<file path="src/rtl/mux_ctrl_pkg.sv">
// Shared types and constants for the 2:1 mux select arbiter.
// Select encoding and arbiter state live here.
package mux_ctrl_pkg;

    typedef enum logic [1:0] {
        IDLE    = 2'd0,
        GRANT_A = 2'd1,
        GRANT_B = 2'd2
    } state_t;

    localparam logic SEL_A = 1'b1;
    localparam logic SEL_B = 1'b0;

endpackage

</file>
<file path="src/rtl/hold_counter.sv">
// Grant hold-time counter: clear loads 1 on grant entry,
// enable counts each further cycle, at_max flags HOLD_MAX.
module hold_counter #(
    parameter int HOLD_MAX = 8,
    parameter int CNT_W    = 8
) (
    input  logic             clk,
    input  logic             rst,
    input  logic             clear,
    input  logic             enable,
    output logic [CNT_W-1:0] count,
    output logic             at_max
);

    always_ff @(posedge clk) begin
        if (rst)
            count <= '0;
        else if (clear)
            count <= CNT_W'(1);
        else if (enable)
            count <= count + CNT_W'(1);
    end

    assign at_max = (count == CNT_W'(HOLD_MAX));

endmodule

</file>
<file path="src/rtl/mux_select_arbiter.sv">
// Round-robin arbiter driving the 2:1 mux select line,
// with request/grant/done handshake and bounded hold time.
module mux_select_arbiter
    import mux_ctrl_pkg::*;
#(
    parameter int HOLD_MAX = 8,
    parameter int CNT_W    = 8
) (
    input  logic clk,
    input  logic rst,
    input  logic req_a,
    input  logic req_b,
    input  logic done,
    output logic select,
    output logic gnt_a,
    output logic gnt_b,
    output logic busy,
    output logic timeout
);

    state_t state;
    state_t state_n;
    logic last_a;
    logic last_a_n;
    logic sel_n;
    logic to_n;
    logic clear;
    logic enable;
    logic req_x;
    logic at_max;
    logic [CNT_W-1:0] count;

    hold_counter #(
        .HOLD_MAX(HOLD_MAX),
        .CNT_W   (CNT_W)
    ) u_cnt (
        .clk   (clk),
        .rst   (rst),
        .clear (clear),
        .enable(enable),
        .count (count),
        .at_max(at_max)
    );

    always_comb begin
        state_n  = state;
        last_a_n = last_a;
        sel_n    = select;
        to_n     = 1'b0;
        clear    = 1'b0;
        enable   = 1'b0;
        req_x    = 1'b0;
        unique case (state)
            IDLE: begin
                // On contention the requester not served last wins
                if (req_a && (!req_b || !last_a)) begin
                    state_n  = GRANT_A;
                    last_a_n = 1'b1;
                    sel_n    = SEL_A;
                    clear    = 1'b1;
                end else if (req_b) begin
                    state_n  = GRANT_B;
                    last_a_n = 1'b0;
                    sel_n    = SEL_B;
                    clear    = 1'b1;
                end
            end
            GRANT_A, GRANT_B: begin
                req_x = (state == GRANT_A) ? req_a : req_b;
                if (done || !req_x) begin
                    state_n = IDLE;
                end else if (at_max) begin
                    state_n = IDLE;
                    to_n    = 1'b1;
                end else begin
                    enable = 1'b1;
                end
            end
            default: state_n = IDLE;
        endcase
    end

    always_ff @(posedge clk) begin
        if (rst) begin
            state   <= IDLE;
            last_a  <= 1'b0;
            select  <= SEL_B;
            gnt_a   <= 1'b0;
            gnt_b   <= 1'b0;
            busy    <= 1'b0;
            timeout <= 1'b0;
        end else begin
            state   <= state_n;
            last_a  <= last_a_n;
            select  <= sel_n;
            gnt_a   <= (state_n == GRANT_A);
            gnt_b   <= (state_n == GRANT_B);
            busy    <= (state_n != IDLE);
            timeout <= to_n;
        end
    end

endmodule

</file>
<file path="config.mk">
export PLATFORM = ihp-sg13g2
export DESIGN_NAME = mux_select_arbiter
export DESIGN_NICKNAME = d
export VERILOG_FILES = /design/src/rtl/mux_ctrl_pkg.sv /design/src/rtl/hold_counter.sv /design/src/rtl/mux_select_arbiter.sv
export SDC_FILE = /design/constraint.sdc
export NUM_CORES = 1
export LEC_CHECK = 0
export ABC_AREA = 0
export BUFFER_PORTS_ARGS = -buffer_cell sg13g2_buf_4
export CELL_PAD_IN_SITES_DETAIL_PLACEMENT = 0
export CELL_PAD_IN_SITES_GLOBAL_PLACEMENT = 1
export CORE_AREA = 20 20 83 86
export CTS_BUF_LIST = sg13g2_buf_8
export CTS_CLUSTER_DIAMETER = 80
export CTS_CLUSTER_SIZE = 5
export DETAILED_ROUTE_END_ITERATION = 12
export DIE_AREA = 0 0 103 106
export PLACE_DENSITY = 0.7
export RECOVER_POWER = 100
export SYNTH_ARGS = -nofsm -noshare
export SYNTH_HDL_FRONTEND = slang
export SYNTH_SLANG_ARGS = --single-unit
</file>
<file path="constraint.sdc">
create_clock -name clk -period 1.71 [get_ports clk]
set_input_delay 0.2565 -clock clk [delete_from_list [all_inputs] [get_ports clk]]
set_output_delay 0.2565 -clock clk [all_outputs]
set_load 0.03 [all_outputs]
</file>
# Word level (Yosys, flattened, before mapping)
# Index checks and enable logic that the tools add are counted.
# totals
ff_bits,15
in_bits,5
output_inout_bits,5
wordCells,46
# op_classes
n_addsub,1
eq_ne,5
mux,17
n_bitwise,1
n_reduce_logical,14
# ops
operator,n
$mux W1,12
$add A8 B1 Y8 const B,1
$eq A8 B4 Y1 const B,1
$mux W2,4
$reduce_bool A2 Y1,3
$eq A2 B1 Y1 const B,2
$eq A2 B2 Y1 const B,2
$pmux W2 S2,1
$reduce_or A2 Y1,2
$logic_not A1 Y1,3
$reduce_or A3 Y1,1
$logic_not A2 Y1,1
$logic_or A1 B1 Y1,2
$reduce_and A2 Y1,1
$logic_and A1 B1 Y1,1
$not A1 Y1,1

# Logic depth before layout (Yosys ltp)
# Gate-level depths: netlist of the first run.
# depth
word_depth,8
ltp_mapped,6
ltp_nobuf,5

# By module
# From an unflattened synthesis of the first run, not the netlist that was laid out.
# hier_totals
hier_cells,69
area_unflattened_um2,1188.4
# modules_own_cells
module,n_inst,cells_each,area_per_inst_um2,seq_area_each_um2
hold_counter,1,43,734.8,391.9
mux_select_arbiter,1,26,453.6,244.9

# Worst setup path before layout of the first run
# Ideal clock, no wire load.
# synth_timing
path_kind,flip-flop to flip-flop
from,register state[0]
to,register u_cnt.count[6]
setup_ps,124
arrival_ps,946
required_ps,1586
slack_ps,640
path_stages_with_launch,6
n_path_buf,0
synth_period_minus_slack_ps,1070
path_cell_list,dfrbpq_1 -> nand3b_1 -> a21oi_1 -> nand4_1 -> xor2_1 -> nor2_1
# synth_between
elab_chain_cells,6
elab_cells_between_ends,11
cone_classes,eq/ne: 2; mux: 4; reduce/logical: 5
# synth_lines
element,line,rtl
start: declaration,mux_select_arbiter.sv:21,state_t state;
start signal: assignment,mux_select_arbiter.sv:93,state <= state_n;
$eq A2 B1 Y1,"mux_select_arbiter.sv:53, mux_select_arbiter.sv:69",
$mux W1,mux_select_arbiter.sv:69,req_x = (state == GRANT_A) ? req_a : req_b;
$logic_not A1 Y1,mux_select_arbiter.sv:70,if (done || !req_x) begin
$logic_or A1 B1 Y1,mux_select_arbiter.sv:70,
$mux W1,mux_select_arbiter.sv:70,
$mux W1,mux_select_arbiter.sv:53,unique case (state)
end signal: assignment,hold_counter.sv:21,count <= count + CNT_W'(1);
end: declaration,hold_counter.sv:11,"output logic [CNT_W-1:0] count,"
# Several ways; a longest one is shown, not always the timed one.
# A chain may end at the register's enable or synchronous reset.

# Worst setup path after layout of the first run
# layout_timing
from,register u_cnt.count[1]
to,register u_cnt.count[2]
# layout_between
elab_chain_cells,4
elab_cells_between_ends,5
cone_classes,add/sub: 1; eq/ne: 1; mux: 3
# layout_lines
element,line,rtl
$eq A8 B4 Y1,hold_counter.sv:24,assign at_max = (count == CNT_W'(HOLD_MAX));
$mux W1,mux_select_arbiter.sv:72,end else if (at_max) begin
$mux W1,mux_select_arbiter.sv:70,
$mux W1,mux_select_arbiter.sv:53,
# Several ways; a longest one is shown, not always the timed one.

==> results of run 1 <==
==> synthesized netlist by cell type, types with 2 or more instances <==
cell type,instances
xor2_1,5
dfrbpq_1,13
inv_1,3
nand2_1,3
a22oi_1,2
a21oi_1,4
nand3b_1,3
nand4_1,3
nor2_1,14
and2_1,6
nand2b_1,4
nand3_1,3
==> metrics by stage <==
| stage | utilization, % | power, mW |
|---|---|---|
| 2_1_floorplan | - | 0.477 |
| 3_3_place_gp | 37.9 | 0.497 |
| 3_5_place_dp | 37.9 | 0.497 |
| 4_1_cts | 39.9 | 0.704 |
| 5_1_grt | 38.7 | 0.714 |
| 6_report | 38.7 | 0.692 |
==> cells in the final DEF, fill, tap and decap left out, types with 4 or more instances in the layout <==
master | synthesis | final
buf_1 | 0 | 6
nor2_1 | 14 | 14
nand2b_1 | 4 | 4
buf_4 | 0 | 4
dfrbpq_1 | 13 | 13
and2_1 | 6 | 6
a21oi_1 | 4 | 4
inv_1 | 3 | 4
xor2_1 | 5 | 5
tiehi | 1 | 13
==> metal layers <==
layer,up-vias,global-route usage [%],routed length [um],share of wire [%]
Metal3,6,4.02,794,42
Metal2,221,7.95,1020,55
Metal4,0,0,53,2.8
Metal1,290,-,-,-
Metal5,-,0,0,0
==> power by group through the flow <==
| stage | Combinational [mW] | Sequential, mW | Clock, mW |
|---|---|---|---|
| finish | 0.0573 | 0.430 | 0.204 |
| global route | 0.0659 | 0.431 | 0.217 |
| CTS | 0.0630 | 0.431 | 0.210 |
| detailed placement | 0.0630 | 0.434 | 0 |
| global placement | 0.0629 | 0.434 | 0 |
| floorplan | 0.0365 | 0.441 | 0 |
==> state kept, by name, indices dropped and copies added (netlist names) <==
name         count
u_cnt.count      8
last_a           1
busy             1
state            1
gnt_b            1
timeout          1
==> final cells by class <==
type / count / area share [%]
clock buffer: 3 / 4.85
clock inverter: 1 / 0.373
inverter: 3 / 1.12
multi-input combinational: 54 / 36.6
sequential: 13 / 43.7
tie: 13 / 6.47
timing repair buffer: 10 / 6.97
==> cell families after synthesis <==
| group | synth area share (%) |
|---|---|
| AO/OA/AOI/OAI | 6.64 |
| XOR/XNOR | 7.09 |
| buffers and inverters | 3.25 |
| flip-flops | 51.8 |
| multiplexers | 1.48 |
| other | 0.591 |
| AND/OR/NAND/NOR | 29.1 |
==> worst max path at each step <==
stage | from | end
finish | u_cnt.count[1]$_SDFFE_PP0P_ | u_cnt.count[2]$_SDFFE_PP0P_
detailed placement | req_a | u_cnt.count[6]$_SDFFE_PP0P_
global placement | req_a | u_cnt.count[6]$_SDFFE_PP0P_
CTS | u_cnt.count[1]$_SDFFE_PP0P_ | u_cnt.count[2]$_SDFFE_PP0P_
floorplan | state[0]$_SDFF_PP0_ | u_cnt.count[6]$_SDFFE_PP0P_
global route | u_cnt.count[1]$_SDFFE_PP0P_ | u_cnt.count[2]$_SDFFE_PP0P_
==> impl_metrics.ini, run 1 <==
[critical_path]
worstSetupPathType = reg2reg
cp.required_ps = 1720
setup.worst_path.end_class = register
r2r_cells = 5
cp_top_family = simple AND/OR/NAND/NOR gates
rr_startpoint = u_cnt.count[1]$_SDFFE_PP0P_
slowest_delay_ps = 250
crit_chain = nor4_1, nand4_1, a22oi_1, a21oi_2, mux2_1
reg2reg_to = u_cnt.count[2]$_SDFFE_PP0P_
crit_slowest_cell = a22oi_1
critical_path.startpoint_type = register
critPathBufInv = 0
worst-path-stages = 5
cp_max_fo = 4
arrival_ps = 1210
rrSetupSlack_ps = 520

[cells_and_area]
final_nets = 103
finalNonFillerCells = 97
n_antenna_cell = 0
drive_above_1_share_pct = 8.25
multi_input_area_um2 = 533
fillers = 241
fin_area_um2 = 1460
syn2layout_area_growth_pct = 18.8
ff_latch_area_um2 = 637

[synthesis]
synth_top_area_share_pct = 51.8
synth_top_area_cell = dfrbpq_1
ys_ff_latch = 13
synth_flop_cell = dfrbpq_1
postSynthAreaPerCell_um2 = 17.1
synth.distinct_cells = 21
ys_seq_area_share_pct = 51.8
yosysWarnings = 1
ys_top_cells_by_area = dfrbpq_1 52%, nor2_1 8.3%, xor2_1 5.9%
syn_inst = 72
syn-cell-area_um2 = 1230

[grt]
grt_start_max_net_pins = 9
grt_pass1_wl_um = 3230
antenna_found_initial = 0
grt_overflow = 0
grt_pass1_vias = 560
track_usage_pct = 2.84

[clocking]
holdBufCountCts = 0
clk_pin_slew_worst_paths_ps = 30
numCtsBuffers = 3
post-cts-setup-buffer-count = 0
clkSinkCount = 13
cts_resized = 0
clock_latency_ps = 130
htree_num_levels = 1
clockBufferDepth = 2
cts_tree = done
cts-root-buf = buf_8

[timing]
drv_slew = 0
fmax_mhz = 837
skew_ps = 1.51
tightest_slew_ps = 308
slew_headroom_pct = 87.7
setup_slack_ps = 516
fanout_violations = 0
finalCritPeriodShare_pct = 69.8
hold_slack_ps = 279
setup_violations = 0
fin_crit_ps = 1190
tns_ps = 0
finalHoldViolCount = 0
grt_setup_unrepaired = false

[run]
drv_cap = 0

[floorplan]
die-area_um2 = 10900
tap_cells = 0
start_util_pct = 32.5
die_h_um = 106
fp.dieW_um = 103
rows = 16
core_area_um2 = 3770
ioPinCount = 10

[route]
final_antenna_net_count = 0
drtPass1Iterations = 2
drc_errors = 0
vias_per_cell = 5.33
post_drt_wl_per_cell_um = 19.3
routed_wl_um = 1870
dr.first_iter.drc_count = 25
vias = 517

[hold_path]
hold_class = in2reg
hold_depth = 2
min_to = last_a$_SDFFE_PP0P_
hold_start = rst

[placement]
place_inst = 93
placed_area_um2 = 1430
hpwl_um = 1410
gp_congestion = 0.459
port_buffers = 9
pre_cts_slack_ps = 495

[pwr]
ir_worst_vdd_v = 0.00257
cellLeakagePower_nw = 150
p_per_area_nw_per_um2 = 474
power.net_switching_uw = 114
power.share.sequential_pct = 62.2
p_int_uw = 578
power.share.clock_pct = 29.5
switching_share_pct = 16.5
pwr-share-comb_pct = 8.3

[outcome]
status = complete, no violations
(Power assumes the default switching activity.)
==> run 2, diff against run 1 <==
clock period = 1.11 ns   (was 1.71 ns; I/O delays follow)
==> run 2 against run 1 <==
Compared with the run above:
- hold slack got worse by 90 ps
- setup slack got worse by 430 ps
- fmax up 17%
- die area stayed put
- sequential power grew 54%
- largest cell class unchanged
==> impl_metrics.ini, run 2 (synthesis results as in run 1) <==
[clocking]
cts-root-buf = buf_8
clock_latency_ps = 130
clk_pin_slew_worst_paths_ps = 30
cts_tree = done
numCtsBuffers = 3
htree_num_levels = 1
clockBufferDepth = 2
holdBufCountCts = 0
clkSinkCount = 13

[critical_path]
cp_max_fo = 3
cp.required_ps = 1120
setup.worst_path.end_class = register
critPathMostFrequentCell = buf_2
worstSetupPathType = reg2reg
cp_top_family = simple AND/OR/NAND/NOR gates
rrSetupSlack_ps = 80
crit_slowest_cell = dfrbpq_2
arrival_ps = 1040
critPathBufInv = 2
slowest_delay_ps = 180
crit_chain = nor4_2, nand4_1, buf_2, a22oi_1, buf_2, a21oi_2, mux2_1
critical_path.startpoint_type = register

[pwr]
cellLeakagePower_nw = 143
ir_worst_vdd_v = 0.00168
p_per_area_nw_per_um2 = 697

[run]
drv_cap = 0

[cells_and_area]
fin_util_pct = 41.0
syn2layout_area_growth_pct = 25.8
largest_register_ffs = 8
multi_input_area_um2 = 548
fin_area_um2 = 1550
max_flop_register = u_cnt.count
ff_latch_area_um2 = 639
fillers = 246
n_antenna_cell = 0
layout_common_cells = 13 x nor2_1, 13 x tiehi, 12 x dfrbpq_1, 12 x buf_1, 6 x and2_1
final_nets = 112
drive_above_1_share_pct = 13.2

[route]
dr.first_iter.drc_count = 17
drtPass1Iterations = 4
post_drt_wl_per_cell_um = 18.3
final_antenna_net_count = 0
routed_wl_um = 1940
vias = 536
drc_errors = 0
vias_per_cell = 5.06

[grt]
track_usage_pct = 2.85
grt_pass1_vias = 575
grt_overflow = 0
grt_pass1_wl_um = 3330
antenna_found_initial = 0
grt_start_max_net_pins = 9

[floorplan]
rows = 16
die-area_um2 = 10900
tap_cells = 0
fp.dieW_um = 103
ioPinCount = 10
start_util_pct = 32.5
core_area_um2 = 3770
die_h_um = 106

[timing]
setup_violations = 0
finalCritPeriodShare_pct = 92.3
fanout_violations = 0
finalHoldViolCount = 0
tns_ps = 0
grt_setup_unrepaired = false
drv_slew = 0
tightest_slew_ps = 157
setup_slack_ps = 84.9
fin_crit_ps = 1030
slew_headroom_pct = 93.7
skew_ps = 1.36
fmax_mhz = 976

[placement]
placed_area_um2 = 1480
hpwl_um = 1490
pre_cts_slack_ps = 6.92
gp_congestion = 0.465
port_buffers = 9

[outcome]
status = complete, no violations

[hold_path]
hold_class = in2reg
run 2: worst paths after layout:
check                              startpoint                     endpoint  depth (start not counted)
hold / removal                            rst          last_a$_SDFFE_PP0P_                          2
setup / recovery  u_cnt.count[2]$_SDFFE_PP0P_  u_cnt.count[2]$_SDFFE_PP0P_                          7
hold reg to reg           last_a$_SDFFE_PP0P_          last_a$_SDFFE_PP0P_                          2
setup reg to reg  u_cnt.count[2]$_SDFFE_PP0P_  u_cnt.count[2]$_SDFFE_PP0P_                          7
run 2: cell type report:
| class | instances | share of cell area, % |
|---|---|---|
| sequential | 13 | 41.3 |
| inverter | 3 | 1.06 |
| clock buffer | 3 | 4.58 |
| timing repair buffer | 19 | 11.2 |
| clock inverter | 1 | 0.352 |
| tie | 13 | 6.10 |
| multi-input combinational | 54 | 35.4 |
run 2: stage by stage:
| step | cells | total power [mW] | hold WS (ps) |
|---|---|---|---|
| 6_report | 106 | 1.08 | 189 |
| 5_1_grt | 106 | 1.12 | 199 |
| 4_1_cts | 105 | 1.10 | 186 |
| 3_5_place_dp | 99 | 0.773 | 323 |
| 3_3_place_gp | 99 | 0.774 | 321 |
| 2_1_floorplan | 84 | 0.735 | 219 |
run 2: routing by layer:
metal	vias to the layer above	global-route usage, %	wire length (um)
Metal1	307	-	-
Metal2	216	7.91	1120
Metal3	13	3.92	750
Metal4	0	0.230	72
Metal5	-	0	0
run 2: report_power, final:
| part | switching, mW | internal, mW |
|---|---|---|
| Clock | 0.113 | 0.202 |
| Sequential | 0.00706 | 0.655 |
| Combinational | 0.0580 | 0.0409 |
| Total | 0.179 | 0.898 |
run 2: worst register-to-register path, stage delays in order (launching register included):
cell      delay (ps)
dfrbpq_2         180
nor4_2           130
nand4_1          100
buf_2            110
a22oi_1           70
buf_2            110
a21oi_2           60
mux2_1           140
run 2: repair_timing:
item | CTS | global route
gates cloned | 0 | 0
setup buffers | 2 | 1
pin swaps | 3 | 4
gates resized for setup | 0 | 2
endpoints found under the setup margin | 3 | 3
==> run 3, diff against run 2 <==
CTS_BUF_LIST = unset   (was sg13g2_buf_8)
==> run 3 against run 2 <==
Compared with the run above:
- via count rose by 2.2%
- die area did not move
- critical path depth fell by 1
- final area fell by 2.6%
- sequential cell count did not move
- register-to-register slack got worse by 70 ps
- cell count did not move
- global-route usage rose by 0.096 points
- critical endpoint unchanged
- highest routed layer unchanged
==> impl_metrics.ini, run 3 (synthesis results as in run 1) <==
[outcome]
status = complete, no violations

[route]
post_drt_wl_per_cell_um = 19.2
top_layer = Metal4
drc_errors = 0
metal2Wirelength_um = 1180
drtPass1Iterations = 3
routed_wl_um = 2040
vias_per_cell = 5.17
final_antenna_net_count = 0
wl_metal4_um = 59
dr.first_iter.drc_count = 10
routed-wl-metal3_um = 796
vias = 548

[clocking]
htree_num_levels = 1
clock_latency_ps = 180
clk_pin_slew_worst_paths_ps = 80
numCtsBuffers = 3
cts-root-buf = buf_2
holdBufCountCts = 0
clkSinkCount = 13
cts_tree = done
clockBufferDepth = 2

[pwr]
ir_worst_vdd_v = 0.00182
power_uw = 913
p_per_area_nw_per_um2 = 606
cellLeakagePower_nw = 144

[hold_path]
hold_depth = 2
hold_class = in2reg
min_to = last_a$_SDFFE_PP0P_
hold_start = rst

[timing]
slew_headroom_pct = 92.5
drv_slew = 0
finalHoldViolCount = 0
fanout_violations = 0
setup_violations = 0
fin_crit_ps = 1100
tightest_slew_ps = 187
finalCritPeriodShare_pct = 99.0
fmax_mhz = 910
grt_setup_unrepaired = true
skew_ps = 3.16

[grt]
grt_pass1_vias = 585
track_usage_pct = 2.95
grt_overflow = 0
grt_start_max_net_pins = 9
grt_pass1_wl_um = 3380
antenna_found_initial = 0

[placement]
gp_congestion = 0.465
port_buffers = 9
hpwl_um = 1490

[cells_and_area]
drive_above_1_share_pct = 13.2
n_antenna_cell = 0
fillers = 250
final_nets = 112
layout_common_cells = 14 x nor2_1, 14 x buf_1, 13 x tiehi
syn2layout_area_growth_pct = 22.6
largest_register_ffs = 8
fin_util_pct = 39.9
max_flop_register = u_cnt.count

[critical_path]
arrival_ps = 1170
cp_max_fo = 3
rrSetupSlack_ps = 10
reg2reg_to = u_cnt.count[2]$_SDFFE_PP0P_
cp.required_ps = 1180
worstSetupPathType = reg2reg
r2r_cells = 6
critical_path.startpoint_type = register
rr_startpoint = u_cnt.count[1]$_SDFFE_PP0P_
setup.worst_path.end_class = register

[run]
drv_cap = 0

[floorplan]
rows = 16
core_area_um2 = 3770
die_h_um = 106
ioPinCount = 10
tap_cells = 0
fp.dieW_um = 103
die-area_um2 = 10900
start_util_pct = 32.5
[run 3: critical path, stage by stage (launching register included)]
cell and delay (ps):
dfrbpq_2 210, nor4_2 130, nand4_1 190, a22oi_1 130, buf_1 130, a21oi_2 70
mux2_1 140
[run 3: layout make-up]
type	instances	area, um2	area share [%]
Clock buffer	3	27.2	1.81
Inverter	3	16.3	1.08
Tie cell	13	94.3	6.27
Timing Repair Buffer	19	174	11.6
Sequential cell	13	644	42.8
Clock inverter	1	5.44	0.361
Multi-Input combinational cell	54	544	36.1
[run 3: what timing repair did]
action	in CTS	in global routing
endpoints found under the setup margin	1	6
pin swaps	2	5
setup buffers	0	3
resized for setup	1	4
[run 3: through the flow]
stage | worst slack, ps | setup TNS, ps | hold WS (ps) | cell area [um2] | std cells
4_1_cts | 7.90 | 0 | 120 | 1510 | 103
3_5_place_dp | 6.92 | 0 | 323 | 1480 | 99
3_3_place_gp | 81.6 | 0 | 321 | 1480 | 99
2_1_floorplan | 40.0 | 0 | 219 | 1320 | 84
6_report | 10.7 | 0 | 127 | 1510 | 106
5_1_grt | -60.9 | -113 | 121 | 1510 | 106
[run 3: worst max path at each step]
| stage | to | depth (start not counted) | start |
|---|---|---|---|
| after floorplan | u_cnt.count[6]$_SDFFE_PP0P_ | 5 | state[0]$_SDFF_PP0_ |
| after global placement | u_cnt.count[2]$_SDFFE_PP0P_ | 5 | u_cnt.count[2]$_SDFFE_PP0P_ |
| after detailed placement | u_cnt.count[2]$_SDFFE_PP0P_ | 5 | u_cnt.count[2]$_SDFFE_PP0P_ |
| after CTS | u_cnt.count[2]$_SDFFE_PP0P_ | 5 | u_cnt.count[2]$_SDFFE_PP0P_ |
| after global routing | u_cnt.count[2]$_SDFFE_PP0P_ | 5 | u_cnt.count[1]$_SDFFE_PP0P_ |
| final | u_cnt.count[2]$_SDFFE_PP0P_ | 6 | u_cnt.count[1]$_SDFFE_PP0P_ |
[run 3: power breakdown]
group,switching [mW],internal (mW)
sequential,0.00710,0.648
clock,0.102,0.0573
combinational,0.0579,0.0405
[run 3: metal layers]
metal / track usage (%) / up-vias
Metal1: - / 306
Metal2: 8.46 / 232
Metal3: 3.92 / 10
Metal4: 0.138 / 0
Metal5: 0 / -
